<file path="src/rtl/pipeline_hazard_controller_if.sv">
// Pipeline hazard controller bundle.
// Groups the hazard-detection inputs, the dmem handshake and the pipeline
// register controls that pass between the datapath and the hazard controller.
//   master : hazard controller side (drives enables, flushes, dmem_req, status)
//   slave  : datapath side (drives hazard inputs and dmem_ack)
// Signals:
//   id_rs1/id_rs2, id_uses_rs1/id_uses_rs2 : ID-stage source operands
//   ex_is_load, ex_rd, ex_redirect          : EX-stage load / redirect info
//   mem_access, dmem_ack, dmem_req          : dmem handshake
//   pc_en, *_en, *_flush, mem_wb_bubble     : pipeline register controls
//   timeout_err, stall_count                : status / performance counter
interface pipeline_hazard_controller_if #(
    parameter int unsigned STALL_CNT_W = 16
);
    logic [4:0]             id_rs1;
    logic [4:0]             id_rs2;
    logic                   id_uses_rs1;
    logic                   id_uses_rs2;
    logic                   ex_is_load;
    logic [4:0]             ex_rd;
    logic                   ex_redirect;
    logic                   mem_access;
    logic                   dmem_ack;
    logic                   dmem_req;
    logic                   pc_en;
    logic                   if_id_en;
    logic                   id_ex_en;
    logic                   ex_mem_en;
    logic                   mem_wb_en;
    logic                   if_id_flush;
    logic                   id_ex_flush;
    logic                   mem_wb_bubble;
    logic                   timeout_err;
    logic [STALL_CNT_W-1:0] stall_count;

    modport master (
        input  id_rs1, id_rs2, id_uses_rs1, id_uses_rs2,
        input  ex_is_load, ex_rd, ex_redirect, mem_access, dmem_ack,
        output dmem_req, pc_en, if_id_en, id_ex_en, ex_mem_en, mem_wb_en,
        output if_id_flush, id_ex_flush, mem_wb_bubble, timeout_err, stall_count
    );

    modport slave (
        output id_rs1, id_rs2, id_uses_rs1, id_uses_rs2,
        output ex_is_load, ex_rd, ex_redirect, mem_access, dmem_ack,
        input  dmem_req, pc_en, if_id_en, id_ex_en, ex_mem_en, mem_wb_en,
        input  if_id_flush, id_ex_flush, mem_wb_bubble, timeout_err, stall_count
    );
endinterface

</file>
<file path="src/rtl/pipeline_hazard_controller.sv">
// Central sequencer for the 5-stage pipeline registers. Decides per-register
// enables/flushes for dmem wait states, load-use hazards and EX redirects,
// guards the dmem handshake with a timeout, and counts stall cycles.
// Ports:
//   clock : rising-edge clock
//   reset : asynchronous active-low reset
//   bus   : pipeline_hazard_controller_if.master (hazard inputs, dmem
//           handshake, register controls, timeout_err, stall_count)
// Decisions are combinational from state + inputs; only the state, the wait
// timer and stall_count are registered.
module pipeline_hazard_controller #(
    parameter int unsigned MEM_TIMEOUT = 16,
    parameter int unsigned STALL_CNT_W = 16
) (
    input logic                          clock,
    input logic                          reset,
    pipeline_hazard_controller_if.master bus
);
    localparam int unsigned TIMER_W = $clog2(MEM_TIMEOUT);
    localparam logic [TIMER_W-1:0] TIMER_LAST = TIMER_W'(MEM_TIMEOUT - 1);

    typedef enum logic [1:0] {
        S_RUN      = 2'd0,
        S_MEM_WAIT = 2'd1,
        S_ERROR    = 2'd2
    } state_t;

    state_t                 state_q, state_d;
    logic [TIMER_W-1:0]     timer_q, timer_d;
    logic [STALL_CNT_W-1:0] stall_q;

    logic load_use;
    logic freeze, advance;
    logic dmem_req, pc_en, if_id_en, id_ex_en, ex_mem_en, mem_wb_en;
    logic if_id_flush, id_ex_flush, mem_wb_bubble, timeout_err;

    assign load_use = bus.ex_is_load && (bus.ex_rd != 5'd0) &&
                      ((bus.id_uses_rs1 && (bus.id_rs1 == bus.ex_rd)) ||
                       (bus.id_uses_rs2 && (bus.id_rs2 == bus.ex_rd)));

    always_comb begin
        state_d       = state_q;
        timer_d       = timer_q;
        freeze        = 1'b0;
        advance       = 1'b0;
        dmem_req      = 1'b0;
        pc_en         = 1'b0;
        if_id_en      = 1'b0;
        id_ex_en      = 1'b0;
        ex_mem_en     = 1'b0;
        mem_wb_en     = 1'b0;
        if_id_flush   = 1'b0;
        id_ex_flush   = 1'b0;
        mem_wb_bubble = 1'b0;
        timeout_err   = 1'b0;

        case (state_q)
            S_RUN: begin
                dmem_req = bus.mem_access;
                timer_d  = '0;
                if (bus.mem_access && !bus.dmem_ack) begin
                    freeze  = 1'b1;
                    state_d = S_MEM_WAIT;
                    timer_d = TIMER_W'(1);
                end else begin
                    advance = 1'b1;
                end
            end
            S_MEM_WAIT: begin
                dmem_req = 1'b1;
                if (bus.dmem_ack) begin
                    advance = 1'b1;
                    state_d = S_RUN;
                    timer_d = '0;
                end else begin
                    freeze  = 1'b1;
                    timer_d = timer_q + TIMER_W'(1);
                    if (timer_q == TIMER_LAST) begin
                        state_d = S_ERROR;
                        timer_d = '0;
                    end
                end
            end
            S_ERROR: begin
                timeout_err = 1'b1;
            end
            default: begin
                state_d = S_RUN;
                timer_d = '0;
            end
        endcase

        // Mem stall: only MEM/WB moves, and it captures a bubble.
        if (freeze) begin
            mem_wb_en     = 1'b1;
            mem_wb_bubble = 1'b1;
        end

        // Normal advance; a redirect squashes IF/ID and ID/EX, which also
        // removes the consumer of any load-use hazard, so it wins.
        if (advance) begin
            pc_en     = 1'b1;
            if_id_en  = 1'b1;
            id_ex_en  = 1'b1;
            ex_mem_en = 1'b1;
            mem_wb_en = 1'b1;
            if (bus.ex_redirect) begin
                if_id_flush = 1'b1;
                id_ex_flush = 1'b1;
            end else if (load_use) begin
                pc_en       = 1'b0;
                if_id_en    = 1'b0;
                id_ex_flush = 1'b1;
            end
        end
    end

    always_ff @(posedge clock or negedge reset) begin
        if (!reset) begin
            state_q <= S_RUN;
            timer_q <= '0;
            stall_q <= '0;
        end else begin
            state_q <= state_d;
            timer_q <= timer_d;
            if ((state_q != S_ERROR) && !pc_en && (stall_q != '1)) begin
                stall_q <= stall_q + STALL_CNT_W'(1);
            end
        end
    end

    // Outputs are gated by reset so everything drops asynchronously.
    assign bus.dmem_req      = reset & dmem_req;
    assign bus.pc_en         = reset & pc_en;
    assign bus.if_id_en      = reset & if_id_en;
    assign bus.id_ex_en      = reset & id_ex_en;
    assign bus.ex_mem_en     = reset & ex_mem_en;
    assign bus.mem_wb_en     = reset & mem_wb_en;
    assign bus.if_id_flush   = reset & if_id_flush;
    assign bus.id_ex_flush   = reset & id_ex_flush;
    assign bus.mem_wb_bubble = reset & mem_wb_bubble;
    assign bus.timeout_err   = reset & timeout_err;
    assign bus.stall_count   = stall_q;
endmodule
</file>
<file path="src/flat_wrapper.sv">
// flat-port wrapper written by rule: the top's interface ports become plain ports
module pipeline_hazard_controller_flat 
#(
    parameter int unsigned MEM_TIMEOUT = 16,
    parameter int unsigned STALL_CNT_W = 16
)
  (clock, reset, bus_id_rs1, bus_id_rs2, bus_id_uses_rs1, bus_id_uses_rs2, bus_ex_is_load, bus_ex_rd, bus_ex_redirect, bus_mem_access, bus_dmem_ack, bus_dmem_req, bus_pc_en, bus_if_id_en, bus_id_ex_en, bus_ex_mem_en, bus_mem_wb_en, bus_if_id_flush, bus_id_ex_flush, bus_mem_wb_bubble, bus_timeout_err, bus_stall_count);
  pipeline_hazard_controller_if #(.STALL_CNT_W(STALL_CNT_W)) bus_i ();
  input logic clock;
  input logic reset;
  input wire logic [$bits(bus_i.id_rs1)-1:0] bus_id_rs1;
  input wire logic [$bits(bus_i.id_rs2)-1:0] bus_id_rs2;
  input wire logic [$bits(bus_i.id_uses_rs1)-1:0] bus_id_uses_rs1;
  input wire logic [$bits(bus_i.id_uses_rs2)-1:0] bus_id_uses_rs2;
  input wire logic [$bits(bus_i.ex_is_load)-1:0] bus_ex_is_load;
  input wire logic [$bits(bus_i.ex_rd)-1:0] bus_ex_rd;
  input wire logic [$bits(bus_i.ex_redirect)-1:0] bus_ex_redirect;
  input wire logic [$bits(bus_i.mem_access)-1:0] bus_mem_access;
  input wire logic [$bits(bus_i.dmem_ack)-1:0] bus_dmem_ack;
  output wire logic [$bits(bus_i.dmem_req)-1:0] bus_dmem_req;
  output wire logic [$bits(bus_i.pc_en)-1:0] bus_pc_en;
  output wire logic [$bits(bus_i.if_id_en)-1:0] bus_if_id_en;
  output wire logic [$bits(bus_i.id_ex_en)-1:0] bus_id_ex_en;
  output wire logic [$bits(bus_i.ex_mem_en)-1:0] bus_ex_mem_en;
  output wire logic [$bits(bus_i.mem_wb_en)-1:0] bus_mem_wb_en;
  output wire logic [$bits(bus_i.if_id_flush)-1:0] bus_if_id_flush;
  output wire logic [$bits(bus_i.id_ex_flush)-1:0] bus_id_ex_flush;
  output wire logic [$bits(bus_i.mem_wb_bubble)-1:0] bus_mem_wb_bubble;
  output wire logic [$bits(bus_i.timeout_err)-1:0] bus_timeout_err;
  output wire logic [$bits(bus_i.stall_count)-1:0] bus_stall_count;
  assign bus_i.id_rs1 = bus_id_rs1;
  assign bus_i.id_rs2 = bus_id_rs2;
  assign bus_i.id_uses_rs1 = bus_id_uses_rs1;
  assign bus_i.id_uses_rs2 = bus_id_uses_rs2;
  assign bus_i.ex_is_load = bus_ex_is_load;
  assign bus_i.ex_rd = bus_ex_rd;
  assign bus_i.ex_redirect = bus_ex_redirect;
  assign bus_i.mem_access = bus_mem_access;
  assign bus_i.dmem_ack = bus_dmem_ack;
  assign bus_dmem_req = bus_i.dmem_req;
  assign bus_pc_en = bus_i.pc_en;
  assign bus_if_id_en = bus_i.if_id_en;
  assign bus_id_ex_en = bus_i.id_ex_en;
  assign bus_ex_mem_en = bus_i.ex_mem_en;
  assign bus_mem_wb_en = bus_i.mem_wb_en;
  assign bus_if_id_flush = bus_i.if_id_flush;
  assign bus_id_ex_flush = bus_i.id_ex_flush;
  assign bus_mem_wb_bubble = bus_i.mem_wb_bubble;
  assign bus_timeout_err = bus_i.timeout_err;
  assign bus_stall_count = bus_i.stall_count;
  pipeline_hazard_controller #(.MEM_TIMEOUT(MEM_TIMEOUT), .STALL_CNT_W(STALL_CNT_W)) u_core (.clock(clock), .reset(reset), .bus(bus_i));
endmodule
</file>
<file path="config.mk">
export PLATFORM = ihp-sg13g2
export DESIGN_NAME = pipeline_hazard_controller_flat
export DESIGN_NICKNAME = d
export VERILOG_FILES = /design/src/rtl/pipeline_hazard_controller_if.sv /design/src/rtl/pipeline_hazard_controller.sv /design/src/flat_wrapper.sv
export SDC_FILE = /design/constraint.sdc
export NUM_CORES = 1
export LEC_CHECK = 0
export BUFFER_PORTS_ARGS = -buffer_cell sg13g2_buf_2
export CORE_UTILIZATION = 51
export DETAILED_ROUTE_END_ITERATION = 10
export PLACE_DENSITY_LB_ADDON = 0.1
export SYNTH_ARGS = -nofsm -noshare
export SYNTH_HDL_FRONTEND = slang
export SYNTH_SLANG_ARGS = --single-unit
</file>
<file path="constraint.sdc">
create_clock -name clock -period 1.8 [get_ports clock]
set_input_delay 0 -clock clock [delete_from_list [all_inputs] [get_ports clock]]
set_output_delay 0 -clock clock [all_outputs]
set_load 0.02 [all_outputs]
</file>
## Word level (Yosys, flattened, before mapping)

Index checks and enable logic that the tools add are counted.

| cells by class | value |
|---|---|
| add/sub/neg operators | 2 |
| eq/ne operators | 9 |
| muxes and demuxes | 27 |
| bitwise operators | 9 |
| reduce and logical (&&, ||, !) cells | 13 |

Operators by type and width:

| kind | number |
|---|---|
| $mux W1 | 17 |
| $add A16 B1 Y16 const B | 1 |
| $ne A16 B16 Y1 const B | 1 |
| $pmux W4 S3 | 1 |
| $eq A5 B5 Y1 | 2 |
| $and A1 B1 Y1 | 8 |
| $mux W4 | 2 |
| $logic_and A1 B1 Y1 | 7 |
| $mux W2 | 3 |
| $pmux W1 S2 | 3 |
| $pmux W2 S3 | 1 |
| $reduce_bool A5 Y1 | 1 |
| $add A4 B1 Y4 const B | 1 |
| $eq A4 B4 Y1 const B | 1 |
| $ne A3 B2 Y1 const B | 1 |
| $reduce_and A3 Y1 | 1 |
| $eq A2 B1 Y1 const B | 1 |
| $eq A2 B2 Y1 const B | 1 |
| $logic_not A1 Y1 | 2 |
| $logic_not A2 Y1 | 1 |
| $ne A2 B1 Y1 const B | 1 |
| $ne A2 B2 Y1 const B | 1 |
| $logic_or A1 B1 Y1 | 1 |
| $not A1 Y1 | 1 |

| storage, ports and cells | value |
|---|---|
| register bits after elaboration | 22 |
| bits of input ports | 23 |
| output and inout port bits | 26 |
| word-level logic and storage cells | 63 |

## Depth between registers and ports, before layout

Gate-level depths: netlist (run 1).

| logic depth | value |
|---|---|
| word-level depth | 10 |
| gate-level depth with buffers | 7 |
| gate-level depth less buffers | 6 |

## Worst setup path after synthesis (run 1)

OpenSTA, ideal clock, no wires.

| timing | value |
|---|---|
| path kind | register -> register |
| from | register u_core.stall_q[0], in the netlist u_core.bus.stall_count[0] |
| to | register u_core.stall_q[2], in the netlist u_core.bus.stall_count[2] |
| library setup time | 0.127 ns |
| arrival | 1.209 ns |
| data required time | 1.673 ns |
| setup slack | 0.464 ns |
| stages on the path, launching flop included | 8 |
| buffers on the path | 1 |
| period minus slack after synthesis | 1.336 ns |
| path through | dfrbpq_1 -> nand4_1 -> nor4_1 -> or4_1 -> o21ai_1 -> buf_8 -> nand3_1 -> xnor2_1 |

| on the way | value |
|---|---|
| cells in the longest elaborated chain, start to end | 2 |
| elaborated cells between the ends (all ways) | 3 |
| classes of those cells | add/sub: 1; eq/ne: 1; reduce/logical: 1 |

RTL lines:

| item | RTL line | text |
|---|---|---|
| start: declaration | pipeline_hazard_controller.sv:30 | `logic [STALL_CNT_W-1:0] stall_q;` |
| start signal: assignment | pipeline_hazard_controller.sv:127 | `stall_q <= stall_q + STALL_CNT_W'(1);` |
| parallel branches: the longest is 2 deep, another holds $add A16 B1 Y16 | -- |  |

Parallel ways; which one is timed is not known.
A chain may end at the register's enable or synchronous reset.

## Worst setup path in the final report (run 1)

| timing | value |
|---|---|
| from | register u_core.stall_q[0], in the netlist u_core.bus.stall_count[0] |
| to | register u_core.stall_q[7], in the netlist u_core.bus.stall_count[7] |

The elaborated chain is that of the path after synthesis.

==> results.yml, run 1 <==
worst_setup_path:
  end_kind: "register"
  worst_path_most_repeated_cell: "nand4_1"
  required_ns: 1.87
  crit_type: "register to register"
  cp-start-kind: "register"
  slowest_stage: "nand4_1"
  cp_data_arrival_time_ns: 1.63
  path_max_fanout: 8
  max_stage_delay_ns: 0.28
  crit_chain: "nand4_1 > nor4_1 > or4_1 > o21ai_1 > buf_1 > nand4_1 > xnor2_1"
routing:
  route.vias.total: 1046
  wirelength_um: 4240
  vias_per_cell: 5.42
  firstDrtPassIters: 4
  avgRoutedWirePerCell_um: 22.0
  drc: 0
  ant_nets: 0
  drtIter0Drc: 35
status:
  status: "finished clean"
sta:
  fin_crit_ns: 1.56
  finalCritPeriodShare: 0.868
  drv_fanout: 0
  max_slew_margin: 0.898
  maxSlewViolCount: 0
  tns_ns: 0
  max_clock_freq_ghz: 0.640
  finalHoldViolations: 0
  setup_viol: 0
  rsz0062_at_grt: "no"
  fin_skew_ns: 0.00777
  tightestPinTransition_ns: 0.257
die:
  fp.dieH_um: 102
  ios: 49
  dieArea_um2: 10400
  die_w_um: 102
  nWellTaps: 0
  start_util: 0.537
  rows: 17
  placeableCoreArea_um2: 4290
clock_tree:
  clkLatencyLatePin_ns: 0.20
  cts_tree: "done"
  numCtsBuffers: 5
  path_clk_slew_ns: 0.07
  cts_hold_buf: 1
  postCtsSetupBuffers: 0
  cts_resized: 0
  cts-root-buf: "buf_2"
  htree_num_levels: 2
  clkSinkCount: 22
  clk_path_buf_depth: 2
synth:
  seq_area_frac_synth: 0.468
  syn_avg_cell_area_um2: 17.1
  synth_mux_area_frac: 0.00787
  ys_seq_elements: 22
  syn_area_um2: 2300
  synth_fp_nets: 158
  synthSimpleGateAreaFrac: 0.272
  syn-instance-count: 135
  yosysTopAreaCell: "dfrbpq_1"
  synth_compound_area_frac: 0.0575
  synth_area_leaders: "dfrbpq_1, xnor2_1, xor2_1"
  synth_xor_area_frac: 0.164
  synth_comb_area_leader: "simple AND/OR/NAND/NOR gates"
  yosysTopAreaCellShare: 0.468
  yosysUniqueCellTypes: 28
  ys_warn_count: 1
finish:
  final_cell_mix: "buf_2, dfrbpq_1, xnor2_1, xor2_1, nor2_1"
  fill_cells: 218
  final_nets: 216
  final_common_cell: "buf_2"
  drive_gt1_frac: 0.306
  syn_to_final_growth_pct: 22.4
  final_cells: 193
  diodes: 0
pwr:
  ir_drop_mv: 3.02
  p_leak_nw: 108
  p_per_area_nw_per_um2: 415
grt:
  grt_overflow_total: 0
  antenna_found_initial: 0
  grt_pass1_vias: 1065
  grt_pass1_wl_um: 6850
  grt_max_degree: 9
  grt.total_usage: 0.0606
min_path:
  hp-class: "input pin to register"
job:
  cap_violations: 0
place:
  port_buffers: 48
  dp_hpwl_um: 3530
  gp_congestion: 0.549
  dp.cells: 184
## state kept, by name, indices dropped and copies added (netlist names)
name	cells
u_core.bus.stall_count	16
u_core.timer_q	4
u_core.state_q	2
## per-layer routing
layer | wire length (um) | track usage
Metal4 | 55 | 0
Metal2 | 2460 | 0.167
Metal5 | 0 | 0
Metal3 | 1720 | 0.0863
## layout make-up
class                   count  area (um2)  area share
multi-input cells         104        1160       0.410
clock inverters             2        10.9     0.00386
inverters                   6        32.7      0.0116
repair buffers             54         497       0.176
flip-flops and latches     22        1080       0.382
clock buffers               5        45.4      0.0161
## power by group
part | internal (mW) | switching (mW) | total [mW]
sequential | 0.745 | 0.0540 | 0.799
combinational | 0.0997 | 0.115 | 0.214
clock | 0.0587 | 0.0971 | 0.156
total | 0.903 | 0.266 | 1.17
## critical path, delay by kind of cell (launching register included)
family	cells	cell delay (ns)
buffers and inverters	1	0.19
AOI/OAI and AO/OA	1	0.13
DFF	1	0.27
xor gates and xnor gates	1	0.09
and+or+nand+nor	4	0.74
## Yosys cell counts, drive strengths merged
library cell   n
dfrbpq        22
xnor2         15
xor2          11
nor2          10
nand2          9
o21ai          9
nand4          8
nand3          7
and2           6
inv            6
nand2b         5
nor4           5
nor3           4
a21oi          3
buf            3
nor2b          3
or4            2
a21o           1
a22oi          1
and4           1
mux2           1
nand3b         1
or2            1
or3            1
## kinds of logic (layout without fill, tap and decap cells)
group                  after synthesis  after routing
AO/OA/AOI/OAI                       14             14
multiplexers                         1              1
buffers and inverters                9             67
XOR/XNOR                            26             26
AND/OR/NAND/NOR                     63             63
flip-flops                          22             22
## final timing paths
path	endpoint	cells past startpoint	startpoint	slack [ns]
worst min-delay path	u_core.timer_q[0]	4	bus_mem_access	0.08
worst min register to register	u_core.bus.stall_count[11]	1	u_core.bus.stall_count[11]	0.31
worst max register to register	u_core.bus.stall_count[7]	7	u_core.bus.stall_count[0]	0.24
worst max-delay path	u_core.bus.stall_count[7]	7	u_core.bus.stall_count[0]	0.24
max in group asynchronous	u_core.bus.stall_count[5]	4	reset	0.97
min in group asynchronous	u_core.timer_q[2]	2	reset	0.37
## through the flow
step / power [mW] / utilization / hold slack [ns] / worst slack (ns) / cell area (um2)
2_1_floorplan: 0.924 / - / 0.0603 / 0.464 / 2300
3_3_place_gp: 1.02 / 0.637 / 0.168 / 0.367 / 2730
3_5_place_dp: 1.03 / 0.637 / 0.170 / 0.257 / 2730
4_1_cts: 1.18 / 0.654 / 0.00924 / 0.215 / 2800
5_1_grt: 1.23 / 0.658 / 0.0648 / 0.0575 / 2820
6_report: 1.17 / 0.658 / 0.0824 / 0.238 / 2820
Note: power is estimated with default switching activity, not from simulation.
==> run 2: changes to the inputs <==
CORE_UTILIZATION = 46   (was 51)
clock period = 1.31 ns   (was 1.8 ns; I/O delays follow)
==> run 2 against run 1 <==
  * Routed wire length rose by 15%
  * Sequential power rose by 34%
  * Die area rose by 7.1%
  * Largest cell class unchanged
  * Utilization fell by 0.12 points
  * Critical path type unchanged
  * Via count rose by 16%
  * Final cell count rose by 18%
  * First-iteration DRC count rose by 130%
  * Register-to-register slack got worse by 0.23 ns
  * Non-clock buffer count rose by 35
  * Design area rose by 11%
==> results.yml, run 2 (synthesis results as in run 1) <==
place:
  dp.cells: 199
  dp_hpwl_um: 3900
  port_buffers: 48
  place_area_um2: 2840
  gp_congestion: 0.572
  pre_cts_ws_ns: -0.0668
finish:
  multi_input_area_um2: 1170
  largest_reg_flops: 16
  final_cells: 228
  final_nets: 251
  diodes: 0
  fin_area_um2: 3130
  final_common_cell: "buf_2"
  fill_cells: 237
  seq_area_um2: 1090
  syn_to_final_growth_pct: 35.8
  final_cell_mix: "buf_2, buf_1, dfrbpq_1, xnor2_1, xor2_1"
  final_util: 0.656
  drive_gt1_frac: 0.303
clock_tree:
  clk_path_buf_depth: 2
  path_clk_slew_ns: 0.04
  numCtsBuffers: 5
  cts-root-buf: "buf_4"
  clkLatencyLatePin_ns: 0.19
  cts_tree: "done"
  htree_num_levels: 2
  clkSinkCount: 22
die:
  nWellTaps: 0
  dieArea_um2: 11200
  placeableCoreArea_um2: 4770
  ios: 49
  start_util: 0.483
  die_w_um: 106
  rows: 18
  fp.dieH_um: 106
routing:
  wl_metal4_um: 54
  drc: 0
  ant_nets: 0
  vias_per_cell: 5.32
  firstDrtPassIters: 4
  wirelength_um: 4870
  avgRoutedWirePerCell_um: 21.4
  wl_metal3_um: 2160
  wirelength_metal2_um: 2630
  route.vias.total: 1213
  drtIter0Drc: 79
status:
  status: "finished clean"
grt:
  grt_overflow_total: 0
  grt.total_usage: 0.0616
  grt_max_degree: 9
  grt_pass1_vias: 1255
  antenna_found_initial: 0
  grt_pass1_wl_um: 7700
worst_setup_path:
  slowest_stage: "dfrbpq_1"
  end_kind: "register"
  max_stage_delay_ns: 0.19
  cp-start-kind: "register"
  crit_type: "register to register"
  required_ns: 1.37
  worst_path_most_repeated_cell: "buf_1"
  crit_chain: "nand4_1 > buf_1 > nor4_2 > or4_1 > o21ai_1 > buf_4 > buf_1 > nand2_2 > xnor2_1"
  path_max_fanout: 8
  cp_data_arrival_time_ns: 1.36
sta:
  fin_crit_ns: 1.30
  finalCritPeriodShare: 0.991
  rsz0062_at_grt: "yes"
  max_clock_freq_ghz: 0.771
  drv_fanout: 0
  tightestPinTransition_ns: 0.225
  max_slew_margin: 0.910
  tns_ns: 0
  setup_viol: 0
  worst_slack_ns: 0.0123
  finalHoldViolations: 0
  maxSlewViolCount: 0
  fin_skew_ns: 0.00270
  holdWs_ns: 0.109
pwr:
  ir_drop_mv: 3.76
  p_leak_nw: 121
  p_per_area_nw_per_um2: 565
  total_power_mw: 1.77
min_path:
  hp-class: "input pin to register"
job:
  cap_violations: 0
[run 2: critical path, delay by kind of cell (launching register included)]
family          cells  cell delay [ns]
compound gates      1             0.11
xor+xnor            1             0.08
buf+inv             3             0.32
flops               1             0.19
simple gates        4             0.47
[run 2: worst paths after layout]
kind | depth (start not counted) | startpoint | slack (ns) | endpoint
max | 9 | u_core.bus.stall_count[4] | 0.01 | u_core.bus.stall_count[1]
min | 4 | bus_mem_access | 0.11 | u_core.timer_q[0]
max reg2reg | 9 | u_core.bus.stall_count[4] | 0.01 | u_core.bus.stall_count[1]
min reg2reg | 1 | u_core.bus.stall_count[12] | 0.32 | u_core.bus.stall_count[12]
max in group asynchronous | 3 | reset | 0.81 | u_core.bus.stall_count[4]
min in group asynchronous | 2 | reset | 0.22 | u_core.state_q[1]
[run 2: what timing repair did]
item	in CTS	in global routing
setup endpoints to repair	15	15
hold buffers	1	0
gates resized for setup	0	8
pin swaps	2	13
endpoints found under the hold margin	1	0
setup buffers	4	18
[run 2: layout make-up]
type	count	area share
multi-input cells	104	0.373
inverters	6	0.0104
repair buffers	89	0.243
clock inverters	2	0.00348
clock buffers	5	0.0232
flip-flops and latches	22	0.347
[run 2: power by group]
| part | internal, mW | switching [mW] |
|---|---|---|
| combinational | 0.186 | 0.225 |
| sequential | 1.03 | 0.0376 |
| clock | 0.145 | 0.141 |
| total | 1.37 | 0.403 |
[run 2: layer usage]
layer,track usage,share of wire,vias to the layer above
Metal5,0,0.0058,-
Metal4,0,0.011,2
Metal3,0.0987,0.44,8
Metal2,0.154,0.54,539
Metal1,-,-,664
==> run 3: changes to the inputs <==
==> constraint.sdc (replaced) <==
create_clock -name clock -period 1.31 [get_ports clock]
set_input_delay 0.0655 -clock clock [delete_from_list [all_inputs] [get_ports clock]]
set_output_delay 0.0655 -clock clock [all_outputs]
set_load 0.02 [all_outputs]
==> run 3 against run 2 <==
  * Final cell count is 5.3% lower
  * Flip-flop and latch count stayed put
  * Clock skew is 0.0028 ns higher
  * Non-clock buffer count is 13 lower
  * Global-route usage is 0.18 points lower
  * Via count is 3.1% lower
  * Sequential power hardly changed
  * Largest cell class unchanged
==> results.yml, run 3 (synthesis results as in run 1) <==
sta:
  tns_ns: 0
  tightestPinTransition_ns: 0.229
  rsz0062_at_grt: "yes"
  max_slew_margin: 0.909
  worst_slack_ns: 0.0441
  finalCritPeriodShare: 0.966
  finalHoldViolations: 0
  setup_viol: 0
  fin_skew_ns: 0.00551
  maxSlewViolCount: 0
  fin_crit_ns: 1.27
  drv_fanout: 0
  max_clock_freq_ghz: 0.790
worst_setup_path:
  cp_data_arrival_time_ns: 1.33
  crit_chain: "nand4_1 > buf_2 > nor4_2 > or4_1 > o21ai_1 > buf_4 > buf_1 > nand2_2 > xnor2_1"
  required_ns: 1.37
  path_max_fanout: 8
  end_kind: "register"
  max_stage_delay_ns: 0.20
  cp_num_buf_inv: 3
  slowest_stage: "dfrbpq_2"
  crit_type: "register to register"
  cp-start-kind: "register"
  worst_path_dominant_cell_family: "simple AND/OR/NAND/NOR gates"
clock_tree:
  path_clk_slew_ns: 0.05
  htree_num_levels: 2
  clk_path_buf_depth: 2
  numCtsBuffers: 5
  clkLatencyLatePin_ns: 0.19
  cts_tree: "done"
  cts-root-buf: "buf_4"
  cts_hold_buf: 0
  clkSinkCount: 22
place:
  dp.cells: 198
  gp_congestion: 0.578
  dp_hpwl_um: 3700
  pre_cts_ws_ns: -0.0422
  port_buffers: 48
finish:
  final_nets: 238
  largest_reg_flops: 16
  final_cell_mix: "buf_2, buf_1, xnor2_1, dfrbpq_1, xor2_1"
  final_util: 0.637
  final_cells: 216
  final_common_cell: "buf_2"
  diodes: 0
  drive_gt1_frac: 0.338
  syn_to_final_growth_pct: 31.7
die:
  placeableCoreArea_um2: 4770
  dieArea_um2: 11200
  ios: 49
  fp.dieH_um: 106
  start_util: 0.483
  nWellTaps: 0
  die_w_um: 106
  rows: 18
routing:
  route.vias.total: 1176
  vias_per_cell: 5.44
  ant_nets: 0
  firstDrtPassIters: 4
  wirelength_um: 4740
  drc: 0
  drtIter0Drc: 40
  avgRoutedWirePerCell_um: 22.0
min_path:
  hp-class: "input pin to register"
status:
  status: "finished clean"
job:
  cap_violations: 0
grt:
  grt.total_usage: 0.0598
  grt_pass1_vias: 1201
  antenna_found_initial: 0
  grt_pass1_wl_um: 7360
  grt_overflow_total: 0
  grt_max_degree: 9
pwr:
  p_per_area_nw_per_um2: 580
  p_leak_nw: 122
  ir_drop_mv: 5.80
## run 3: changes by cell type in the layout (fill, tap and decap cells not counted)
cell | before | now
buf_1 | 36 | 24
buf_2 | 50 | 52
buf_4 | 7 | 6
dfrbpq_1 | 17 | 14
dfrbpq_2 | 5 | 8
dlygate4sd3_1 | 1 | 0
## run 3: path summary, 6_finish.rpt
path,from,end,slack (ns),depth (start not counted)
max in group asynchronous,reset,u_core.bus.stall_count[6],0.75,3
hold reg to reg,u_core.bus.stall_count[11],u_core.bus.stall_count[11],0.30,1
min in group asynchronous,reset,u_core.state_q[0],0.07,1
setup reg to reg,u_core.bus.stall_count[11],u_core.bus.stall_count[4],0.04,9
hold / removal,bus_dmem_ack,u_core.state_q[0],0.03,2
setup / recovery,u_core.bus.stall_count[11],u_core.bus.stall_count[4],0.04,9
## run 3: area by class of cell
| class | count | area, um2 |
|---|---|---|
| Sequential cell | 22 | 1090 |
| Timing Repair Buffer | 76 | 653 |
| Clock buffer | 6 | 79.8 |
| Multi-Input combinational cell | 104 | 1170 |
| Inverter | 6 | 32.7 |
| Clock inverter | 2 | 10.9 |
| Fill cell | 264 | 1730 |
## run 3: timing repair
action | CTS | global route
resized for setup | 0 | 12
setup endpoints to repair | 13 | 15
pin swaps | 1 | 13
setup buffers | 4 | 6
## run 3: routing by layer
| layer | up-vias | routed length, um | global-route usage |
|---|---|---|---|
| Metal1 | 641 | - | - |
| Metal4 | 2 | 92 | 0 |
| Metal3 | 20 | 2080 | 0.0937 |
| Metal2 | 513 | 2570 | 0.153 |
| Metal5 | - | 1 | 0 |
## run 3: worst reg2reg max path: cells and delay by family (launching register included)
kind / cells / stage delay (ns)
AOI/OAI and AO/OA: 1 / 0.10
xor gates and xnor gates: 1 / 0.08
buffers and inverters: 3 / 0.31
DFF: 1 / 0.20
and+or+nand+nor: 4 / 0.45
## run 3: where the power goes
part / switching, mW / internal, mW
clock: 0.153 / 0.154
combinational: 0.217 / 0.164
sequential: 0.0367 / 1.04
total: 0.406 / 1.35
## run 3: stage by stage
stage          power (mW)  hold slack (ns)  instance area (um2)
2_1_floorplan        1.27            0.127                 2310
3_3_place_gp         1.43            0.236                 2840
3_5_place_dp         1.44            0.239                 2840
4_1_cts              1.75           0.0318                 2960
5_1_grt              1.84           0.0397                 3040
6_report             1.76           0.0338                 3040
